<file path="src/rtl/div_share_ctrl.sv">
// Two-requester, round-robin front end for a shared combinational 16/8 divider.
// Operands are held in registers for a CORE_LAT-cycle settle window, then the result is registered.
module div_share_core (
  input  logic [15:0] n,
  input  logic [7:0]  d,
  output logic [7:0]  q,
  output logic [7:0]  r
);
  logic [8:0] rem;

  // Full 16-stage restoring array. The remainder is always exact, and q keeps
  // the low 8 quotient bits, so it wraps when n[15:8] >= d.
  always_comb begin
    rem = '0;
    q   = '0;
    for (int i = 15; i >= 0; i--) begin
      rem = {rem[7:0], n[i]};
      if (rem >= {1'b0, d}) begin
        rem = rem - {1'b0, d};
        if (i < 8) q[i[2:0]] = 1'b1;
      end
    end
    r = rem[7:0];
  end
endmodule

module div_share_ctrl #(
  parameter int CORE_LAT = 2
) (
  input  logic        clk,
  input  logic        rst_n,
  input  logic        req0_valid,
  output logic        req0_ready,
  input  logic [15:0] req0_n,
  input  logic [7:0]  req0_d,
  input  logic        req1_valid,
  output logic        req1_ready,
  input  logic [15:0] req1_n,
  input  logic [7:0]  req1_d,
  output logic        rsp_valid,
  input  logic        rsp_ready,
  output logic        rsp_id,
  output logic [7:0]  rsp_q,
  output logic [7:0]  rsp_r,
  output logic        rsp_dz,
  output logic        rsp_ovf,
  output logic        busy
);
  typedef enum logic [1:0] {IDLE, WAIT, DONE} state_e;

  localparam logic [3:0] CNT_INIT = 4'(CORE_LAT - 1);

  state_e      state_q, state_d;
  logic [3:0]  cnt_q, cnt_d;
  logic [15:0] opn_q, opn_d;
  logic [7:0]  opd_q, opd_d;
  logic        id_q, id_d;
  logic        last_q, last_d;
  logic        vld_q, vld_d;
  logic [7:0]  rq_q, rq_d;
  logic [7:0]  rr_q, rr_d;
  logic        dz_q, dz_d;
  logic        ovf_q, ovf_d;
  logic        busy_q, busy_d;

  logic        grant0, grant1, take, gid;
  logic [15:0] sel_n;
  logic [7:0]  sel_d;
  logic [7:0]  core_q, core_r;

  // The core sees only the operand registers, so its inputs are quiet across WAIT.
  div_share_core u_core (
    .n (opn_q),
    .d (opd_q),
    .q (core_q),
    .r (core_r)
  );

  always_comb begin
    grant0 = req0_valid && (!req1_valid || last_q);
    grant1 = req1_valid && (!req0_valid || !last_q);
  end

  assign req0_ready = rst_n && (state_q == IDLE) && grant0;
  assign req1_ready = rst_n && (state_q == IDLE) && grant1;
  assign take       = req0_ready || req1_ready;
  assign gid        = req1_ready;
  assign sel_n      = gid ? req1_n : req0_n;
  assign sel_d      = gid ? req1_d : req0_d;

  always_comb begin
    state_d = state_q;
    cnt_d   = cnt_q;
    opn_d   = opn_q;
    opd_d   = opd_q;
    id_d    = id_q;
    last_d  = last_q;
    vld_d   = vld_q;
    rq_d    = rq_q;
    rr_d    = rr_q;
    dz_d    = dz_q;
    ovf_d   = ovf_q;
    unique case (state_q)
      IDLE: if (take) begin
        opn_d  = sel_n;
        opd_d  = sel_d;
        id_d   = gid;
        last_d = gid;
        if (sel_d == 8'd0) begin
          state_d = DONE;
          vld_d   = 1'b1;
          rq_d    = 8'hFF;
          rr_d    = sel_n[7:0];
          dz_d    = 1'b1;
          ovf_d   = 1'b0;
        end else begin
          state_d = WAIT;
          cnt_d   = CNT_INIT;
        end
      end
      WAIT: if (cnt_q != 4'd0) begin
        cnt_d = cnt_q - 4'd1;
      end else begin
        state_d = DONE;
        vld_d   = 1'b1;
        rq_d    = core_q;
        rr_d    = core_r;
        dz_d    = 1'b0;
        ovf_d   = (opn_q[15:8] >= opd_q);
      end
      DONE: if (rsp_ready) begin
        state_d = IDLE;
        vld_d   = 1'b0;
      end
      default: state_d = IDLE;
    endcase
    busy_d = (state_d != IDLE);
  end

  always_ff @(posedge clk or negedge rst_n) begin
    if (!rst_n) begin
      state_q <= IDLE;
      cnt_q   <= '0;
      opn_q   <= '0;
      opd_q   <= '0;
      id_q    <= 1'b0;
      last_q  <= 1'b1;
      vld_q   <= 1'b0;
      rq_q    <= '0;
      rr_q    <= '0;
      dz_q    <= 1'b0;
      ovf_q   <= 1'b0;
      busy_q  <= 1'b0;
    end else begin
      state_q <= state_d;
      cnt_q   <= cnt_d;
      opn_q   <= opn_d;
      opd_q   <= opd_d;
      id_q    <= id_d;
      last_q  <= last_d;
      vld_q   <= vld_d;
      rq_q    <= rq_d;
      rr_q    <= rr_d;
      dz_q    <= dz_d;
      ovf_q   <= ovf_d;
      busy_q  <= busy_d;
    end
  end

  assign rsp_valid = vld_q;
  assign rsp_id    = id_q;
  assign rsp_q     = rq_q;
  assign rsp_r     = rr_q;
  assign rsp_dz    = dz_q;
  assign rsp_ovf   = ovf_q;
  assign busy      = busy_q;
endmodule

</file>
<file path="config.mk">
export PLATFORM = asap7
export DESIGN_NAME = div_share_ctrl
export DESIGN_NICKNAME = d
export VERILOG_FILES = /design/src/rtl/div_share_ctrl.sv
export SDC_FILE = /design/constraint.sdc
export NUM_CORES = 1
export LEC_CHECK = 0
export BUFFER_PORTS_ARGS = -buffer_cell BUFx3_ASAP7_75t_R
export CORE_AREA = 1 1 23 23.2
export CORNER = TC
export CTS_BUF_LIST = BUFx16f_ASAP7_75t_R
export CTS_CLUSTER_DIAMETER = 50
export DETAILED_ROUTE_END_ITERATION = 6
export DIE_AREA = 0 0 24 24.2
export PLACE_DENSITY = 0.71
export SLEW_MARGIN = 10
export SYNTH_ARGS = -nofsm -noshare
export SYNTH_HDL_FRONTEND = slang
export SYNTH_SLANG_ARGS = --single-unit
</file>
<file path="constraint.sdc">
# times in ps, capacitances in fF
create_clock -name clk -period 6880 [get_ports clk]
set_input_delay 688 -clock clk [delete_from_list [all_inputs] [get_ports clk]]
set_output_delay 688 -clock clk [all_outputs]
set_load 5 [all_outputs]
</file>
==> run summary, run 1 <==
Worst path slowest cell: INVx2
Initial Util: 44.72%
Worst Setup EP: rsp_r[4]
Core Util, Final: 46.08%
Antenna-violating nets left: 0
RSZ-0062 raised after global routing: false
Status: finished, final reports clean
M3 usage: 23.41%
Largest cells by area after synthesis: DFFASRHQNx1, XNOR2x2, NAND2x1
Slew @ Worst Pin: 205.2 ps
Clk_skew: 5.518 ps
CTS tree: done
Vias: 18360
Pin count of the biggest net entering global routing: 76
Die X: 24 um
Commonest non-fill, non-tap cells in the layout: NAND2x1, AO21x1, XNOR2x2
CP Max Fanout: 28
R2r endpoint: rsp_r[4]
WL per Instance: 2.784 um
PnR worst setup slack: 3199 ps
Flops & latches, synth: 52
Final setup violating endpoints: 0
Final Cycle Share: 53.50%
Nets: 1885
Final TNS setup: 0 ps
Placed cell areas: 219.0 sq um
Setup slack, reg-to-reg: 3199 ps
# DRC: 0
Multi-input gate area: 179.2 sq um
Final worst path period need: 3681 ps
Ports: 76
Post-synthesis async set-or-reset flop share: 100.0%
DIE AREA: 580.8 sq um
Top_reg_cell synth: DFFASRHQNx1
Yosys Warn Count: 1
Setup WS pre-CTS: 3266 ps
First-pass GRT wire length: 8.443 mm
Post-synth top area share: 9.193%
Share of cells above drive strength 1: 36.96%
Gr ovfl total: 0
CTS Sinks: 52
M4 Usage GRT: 2.137%
Row count: 81
Overall Global Routing Usage: 10.98%
Grt peak-use layer: M2
Register area: 19.71 sq um
Rel. slew slack: 35.86%
Clock tree root driver cell: BUFx16f
Hold Buf Count CTS: 0
Number of max-cap violations: 0
CTS clk-pin slew, worst paths: 18 ps
Layout area overhead: 3.033%
Seq/Total Area, Yosys: 9.193%
Fmax: 271.7 MHz
Max-slew violations: 0
Crit Path Category: reg -> reg
Post-CTS setup buffer count: 0
M2 Resource Use GR: 25.80%
Ant diodes: 0
Post-synth cell types: 54
Startpoint Class: flip-flop
Mapped cell area: 214.4 sq um
CTS Buf Count: 5
Crit path from: opd_q[1]
Fin area: 220.9 sq um
Latest clock arrival within the worst-skew pair: 45 ps
Crit path arrival time: 3701 ps
TritonRoute pass-1 iters: 5
Worst r2r src: opd_q[1]
Area leader, netlist: DFFASRHQNx1
Vias in the first global route: 16170
Most common cell after layout, fill and taps aside: NAND2x1
Reg2Reg Depth: 93
Fillers: 2440
Routed wire length: 5.512 mm
Most numerous cell on the critical path: XNOR2x2
Mean area per synthesized cell: 0.1197 sq um
Critical Path Max Stage Delay: 97 ps
Post-cts sizing count: 0
# H-tree levels: 2
Worst endpoint required time: 6900 ps
Gate count of the mapped netlist: 1792
Worst hold path class: reg -> reg
DR iter-0 viols: 591
Hold Violations, Final: 0
CTS Buffer Depth: 2
IO buf count: 75
Final HPWL DP: 4.116 mm
Critical Path End Type: flip-flop
Via/cell ratio: 9.273
Gpl congestion: 0.6367
Die Height: 24.20 um
Core box area: 479.5 sq um
==> worst max-delay path, delay by kind of cell (launching register included) <==
kind | cells | cell delay, ps
adders and majority gates | 7 | 320
DFF | 1 | 55
buffers and inverters | 8 | 279
xor gates and xnor gates | 12 | 455
and+or+nand+nor | 31 | 1155
AOI/OAI and AO/OA | 35 | 1352
==> routing by layer <==
layer,up-vias,wire length (um)
M1,6713,-
M2,10110,1895
M3,1385,2780
M4,141,720
M5,6,110
M6,2,1
M7,-,3
==> cell type report <==
| type | instances | share of cell area (%) |
|---|---|---|
| inverter | 111 | 2.217 |
| clock buffer | 5 | 0.7259 |
| tie | 52 | 1.029 |
| tap | 162 | 2.138 |
| sequential | 52 | 8.922 |
| multi-input combinational | 1504 | 81.11 |
| timing repair buffer | 91 | 3.709 |
| clock inverter | 3 | 0.1452 |
==> how the worst min path moves through the flow <==
| stage | endpoint | start | depth (start not counted) |
|---|---|---|---|
| 6_report | rsp_r[4] | rsp_r[4] | 1 |
| 5_1_grt | rsp_id | rsp_id | 1 |
| 4_1_cts | rsp_id | rsp_id | 1 |
| 3_5_place_dp | rsp_id | rsp_id | 1 |
| 3_3_place_gp | rsp_valid | rsp_valid | 1 |
| 2_1_floorplan | rsp_valid | rsp_valid | 1 |
==> sequential cells by signal, indices dropped and copies added, names as in the netlist <==
signal,flops
opn_q,16
opd_q,8
rsp_q,8
rsp_r,8
cnt_q,4
state_q,2
busy,1
last_q,1
rsp_dz,1
rsp_id,1
rsp_ovf,1
rsp_valid,1
==> per-stage QoR <==
stage               hold WS [ps]  std cells
floorplan                  55.13       1843
global placement           56.87       1972
detailed placement         57.84       1972
CTS                        57.62       1980
global route               58.76       1980
finish                     58.98       1980
==> cell families after synthesis <==
logic type               Yosys count  share of synthesized area, %
buffers and inverters            235                         7.214
AO/OA/AOI/OAI                    609                         37.63
other                              1                       0.02040
XOR/XNOR                         132                         9.880
AND/OR/NAND/NOR                  726                         33.29
flip-flops                        52                         9.193
adder cells (fa/ha/maj)           37                         2.774
==> cells in the mapped netlist (all sizes together), types with 39 or more instances <==
| master | instances |
|---|---|
| OR2 | 42 |
| AND4 | 50 |
| OA21 | 86 |
| NAND2 | 143 |
| OR4 | 44 |
| AO221 | 39 |
| DFFASRHQN | 52 |
| BUF | 124 |
| AOI21 | 46 |
| AO21 | 139 |
| OR3 | 91 |
| XNOR2 | 110 |
| INV | 111 |
| OA211 | 66 |
| AND3 | 107 |
| AND2 | 104 |
Power of run 1 is not shown: default switching activity piles up to over one toggle a cycle in this logic, so the estimate is an artifact.
==> run 2, diff against run 1 <==
- clock period: 6880 -> 3420 ps (I/O delays scaled with it)
==> run 2 against run 1 <==
  * Via count is 1.8% higher
  * Non-clock buffer count is 31 higher
  * Critical path type unchanged
  * Utilization is 0.80 points higher
  * Fmax is 11% higher
  * Final cell count is 1.6% higher
  * Register-to-register slack worse by 3100 ps
  * Clock skew is 1.8 ps lower
  * Sequential cell count stayed put
  * Final area is 1.7% higher
==> run summary, run 2 (synthesized netlist as in run 1, its figures left out) <==
Vias in the first global route: 16340 (+1.1%)
DR iter-0 viols: 541 (-8.5%)
Max-slew violations: 0 (unchanged)
Nets: 1917 (+1.7%)
Commonest non-fill, non-tap cells in the layout: NAND2x1, AO21x1, BUFx3
CTS clk-pin slew, worst paths: 15 ps (-2 ps)
Critical Path Max Stage Delay: 67 ps (-30 ps)
Most flop-heavy register: opn_q
Hold Buf Count CTS: 0 (unchanged)
Crit path arrival time: 3349 ps (-353 ps)
Ant diodes: 0 (unchanged)
Core box area: 479.5 sq um (unchanged)
Worst endpoint required time: 3441 ps (-3459 ps)
CTS Sinks: 52 (unchanged)
Final TNS setup: 0 ps (unchanged)
Worst r2r src: opd_q[5]
Ports: 76 (unchanged)
Row count: 81 (unchanged)
DIE AREA: 580.8 sq um (unchanged)
Clock tree root driver cell: BUFx16f
First-pass GRT wire length: 8.555 mm (+1.3%)
Antenna-violating nets left: 0 (unchanged)
Worst path slowest cell: DFFASRHQNx1
Final Cycle Share: 97.29% (+44 points)
Overall Global Routing Usage: 11.12% (+0.14 points)
WL per Instance: 2.795 um (+0.39%)
Share of cells above drive strength 1: 38.70% (+1.7 points)
TritonRoute pass-1 iters: 4 (-1)
Fillers: 2406 (-1.4%)
CTS tree: done
Vias: 18680 (+1.8%)
Die Height: 24.20 um (unchanged)
Clk_skew: 3.688 ps (-1.830 ps)
Worst hold path class: reg -> reg
R2r endpoint: rsp_r[4]
Most numerous cell on the critical path: XNOR2x2
Worst Hold End: rsp_valid
Startpoint Class: flip-flop
Hold path depth: 1 (unchanged)
Final worst path period need: 3327 ps (-353.8 ps)
Fmax: 300.6 MHz (+11%)
Crit Path Category: reg -> reg
Setup slack, reg-to-reg: 93 ps (-3106 ps)
Die X: 24 um (unchanged)
CP Max Fanout: 19 (-32%)
Final HPWL DP: 4.118 mm (about the same)
Status: finished, final reports clean
IO buf count: 75 (unchanged)
Via/cell ratio: 9.286 (+0.15%)
Max reg flops: 16 (unchanged)
# H-tree levels: 2 (unchanged)
Initial Util: 44.72% (unchanged)
Hold Path Origin: rsp_valid
CTS Buf Count: 5 (unchanged)
Hold Violations, Final: 0 (unchanged)
Pin count of the biggest net entering global routing: 76 (unchanged)
Latest clock arrival within the worst-skew pair: 44 ps (about the same)
# DRC: 0 (unchanged)
Rel. slew slack: 41.23% (+5.4 points)
Reg2Reg Depth: 93 (unchanged)
Gr ovfl total: 0 (unchanged)
CTS Buffer Depth: 2 (unchanged)
Number of max-cap violations: 0 (unchanged)
Critical Path End Type: flip-flop
Layout area overhead: 4.821%
Gpl congestion: 0.6404 (+0.58%)
Most common cell after layout, fill and taps aside: NAND2x1
Routed wire length: 5.623 mm (+2.0%)
Slew @ Worst Pin: 188.1 ps (-17.17 ps)
Final setup violating endpoints: 0 (unchanged)
==> run 2: cell count changes in the layout (fill, tap and decap cells not counted), sizes merged <==
cell	change
AO31	+1
BUF	+31
CKINVDC	+1
INV	-1
==> run 2: layout make-up <==
| cell class | count | area [sq um] | area share (%) |
|---|---|---|---|
| multi-input cells | 1505 | 180.0 | 80.10 |
| well taps | 162 | 4.724 | 2.102 |
| tie cells | 52 | 2.274 | 1.012 |
| clock buffers | 5 | 1.604 | 0.7135 |
| repair buffers | 122 | 10.96 | 4.878 |
| inverters | 111 | 4.899 | 2.180 |
| clock inverters | 3 | 0.5395 | 0.2400 |
| flip-flops and latches | 52 | 19.71 | 8.770 |
==> run 2: worst max path at each step <==
| stage | start | end | slack, ps |
|---|---|---|---|
| after floorplan | opd_q[0] | rsp_r[4] | 165 |
| after global placement | opd_q[5] | rsp_r[4] | 13 |
| after detailed placement | opd_q[5] | rsp_r[4] | -44 |
| after CTS | opd_q[5] | rsp_r[4] | 9 |
| after global routing | opd_q[5] | rsp_r[4] | -3 |
| final | opd_q[5] | rsp_r[4] | 93 |
==> run 2: layer usage <==
layer / share of wire [%] / vias up / track usage (%) / wire (um)
M3: 52 / 1559 / 24.83 / 2941
M7: 0 / - / 0 / 0
M2: 34 / 10230 / 25.54 / 1917
M5: 1.5 / 4 / 1.174 / 87
M1: - / 6778 / - / -
M4: 12 / 112 / 1.733 / 675
M6: 0 / 0 / 0 / 0
==> run 2: metrics by stage <==
stage               hold WS, ps  area (sq um)  worst slack, ps  util, %  instances
floorplan                 55.13         216.7            165.2        -       1843
global placement          56.79         219.4            13.17    45.76       1976
detailed placement        57.70         219.4           -44.13    45.76       1976
CTS                       57.39         222.2            9.043    46.33       1985
global route              57.74         224.8           -2.742    46.88       2012
finish                    56.42         224.8            92.80    46.88       2012
==> run 2: worst max-delay path: cells and delay by family (launching register included) <==
kind,cells,cell delay [ps]
buffers and inverters,7,169
XOR/XNOR,11,398
adder cells (fa/ha/maj),8,310
flip-flops,1,67
AO/OA/AOI/OAI,32,1104
AND/OR/NAND/NOR,35,1219
==> run 2: repair_timing <==
item | 4_1_cts | 5_1_grt
setup buffers | 0 | 27
endpoints found under the setup margin | 9 | 9
pin swaps | 1 | 10
resized for setup | 6 | 6
gates cloned | 1 | 0
Power of run 2 is left out for the same reason.
==> run 3, diff against run 2 <==
- CORE_AREA: 1 1 23 23.2 -> 1 1 19.5 19.7
- DIE_AREA: 0 0 24 24.2 -> 0 0 20.5 20.7
- PLACE_DENSITY: 0.71 -> 0.91
==> run 3 against run 2 <==
  * First-iteration DRC count rose by 1.1%
  * Final cell count fell by 1.2%
  * Global-route usage up 3.5 points
  * Non-clock buffer count up 2
  * Critical path depth stayed put
  * Sequential share of layout area is essentially flat
  * Clock skew is 0.49 ps higher
  * Worst setup slack got worse by 43 ps
  * Hold slack worse by 0.37 ps
  * Final area is 0.35% lower
==> run summary, run 3 (synthesized netlist as in run 1, its figures left out) <==
CTS tree: done
# H-tree levels: 2 (unchanged)
Critical Path Max Stage Delay: 75 ps (+7 ps)
Via/cell ratio: 9.602 (+3.4%)
Row count: 68 (-16%)
WL per Instance: 2.725 um (-2.5%)
Number of max-cap violations: 0 (unchanged)
# DRC: 0 (unchanged)
Critical Path End Type: flip-flop
Multi-input gate area: 180.3 sq um (+0.11%)
Final Cycle Share: 98.55% (+1.3 points)
M4 Usage GRT: 3.113% (+1.4 points)
Initial Util: 63.24% (+19 points)
Ports: 76 (unchanged)
PnR worst setup slack: 49.46 ps (-43.34 ps)
Core box area: 339.1 sq um (-29%)
Worst path slowest cell: DFFASRHQNx1
Register area: 19.71 sq um (unchanged)
Gr ovfl total: 0 (unchanged)
Worst hold path class: reg -> reg
Max-slew violations: 0 (unchanged)
Layout area overhead: 4.454%
Hold Violations, Final: 0 (unchanged)
DR iter-0 viols: 547 (+1.1%)
Vias: 19090 (+2.2%)
Fmax: 296.7 MHz (-1.3%)
CTS Sinks: 52 (unchanged)
Die X: 20.50 um (-15%)
Ant diodes: 0 (unchanged)
Nets: 1919 (+0.10%)
Pin count of the biggest net entering global routing: 74 (-2.6%)
Clock tree root driver cell: BUFx16f
M3 usage: 31.90% (+7.1 points)
First-pass GRT wire length: 8.231 mm (-3.8%)
Crit path arrival time: 3390 ps (+42 ps)
Share of cells above drive strength 1: 38.93% (+0.23 points)
Routed wire length: 5.418 mm (-3.6%)
Gpl congestion: 0.6366 (-0.59%)
Startpoint Class: flip-flop
Slew @ Worst Pin: 211.8 ps (+23.73 ps)
CTS clk-pin slew, worst paths: 15 ps (about the same)
Overall Global Routing Usage: 14.62% (+3.5 points)
Status: finished, final reports clean
Max reg flops: 16 (unchanged)
Final TNS setup: 0 ps (unchanged)
Crit Path Category: reg -> reg
IO buf count: 75 (unchanged)
CP Max Fanout: 15 (-4)
Most flop-heavy register: opn_q
Antenna-violating nets left: 0 (unchanged)
Vias in the first global route: 16590 (+1.5%)
Most common cell after layout, fill and taps aside: NAND2x1
M2 Resource Use GR: 32.53% (+7.0 points)
Worst endpoint required time: 3440 ps (about the same)
Fillers: 1544 (-36%)
Setup slack, reg-to-reg: 49 ps (-43 ps)
CTS Buf Count: 5 (unchanged)
Clk_skew: 4.174 ps (+0.4859 ps)
Final worst path period need: 3371 ps (+43.34 ps)
Final setup violating endpoints: 0 (unchanged)
Final HPWL DP: 3.976 mm (-3.4%)
Commonest non-fill, non-tap cells in the layout: NAND2x1, AO21x1, BUFx3
Die Height: 20.70 um (-14%)
Grt peak-use layer: M2
Rel. slew slack: 33.81% (-7.4 points)
Latest clock arrival within the worst-skew pair: 44 ps (about the same)
Setup WS pre-CTS: -76.78 ps (-32.65 ps)
TritonRoute pass-1 iters: 6 (+2)
CTS Buffer Depth: 2 (unchanged)
DIE AREA: 424.4 sq um (-27%)
run 3: layout make-up:
class,count,area share [%]
Clock inverter,3,0.1042
Clock buffer,5,0.7161
Tie cell,52,1.015
Multi-Input combinational cell,1505,80.48
Inverter,111,2.194
Timing Repair Buffer,124,4.921
Tap cell,136,1.771
Sequential cell,52,8.801
run 3: per-stage QoR:
stage,utilization (%),hold WS [ps],instances,cell area [sq um]
final,66.06,56.05,1988,224.0
after global routing,66.06,58.33,1988,224.0
after CTS,65.14,56.95,1956,220.9
after detailed placement,64.36,57.23,1947,218.2
after global placement,64.36,56.72,1947,218.2
after floorplan,-,55.13,1843,216.7
run 3: timing repair:
| action | CTS | global route |
|---|---|---|
| endpoints found under the setup margin | 9 | 9 |
| setup buffers | 0 | 32 |
| gates cloned | 1 | 0 |
| resized for setup | 9 | 7 |
| hold buffers | 0 | 0 |
| pin swaps | 1 | 11 |
run 3: per-layer routing:
layer,vias to the layer above,wire length [um]
M1,6781,-
M2,10130,1565
M3,1950,2825
M4,210,855
M5,11,159
M6,2,10
M7,-,1
run 3: worst paths after layout:
kind,from,end,depth (start not counted)
setup / recovery,opd_q[5],rsp_r[4],93
hold / removal,rsp_id,rsp_id,1
setup reg to reg,opd_q[5],rsp_r[4],93
hold reg to reg,rsp_id,rsp_id,1
max in group asynchronous,rst_n,last_q,1
min in group asynchronous,rst_n,rsp_r[2],1
run 3: worst max-delay path: cells and delay by family (launching register included):
| family | cells | cell delay (ps) |
|---|---|---|
| AO/OA/AOI/OAI | 31 | 1093 |
| XOR/XNOR | 9 | 325 |
| adder cells (fa/ha/maj) | 7 | 279 |
| buffers and inverters | 7 | 153 |
| flip-flops | 1 | 75 |
| AND/OR/NAND/NOR | 39 | 1392 |
Power of run 3 is left out for the same reason.
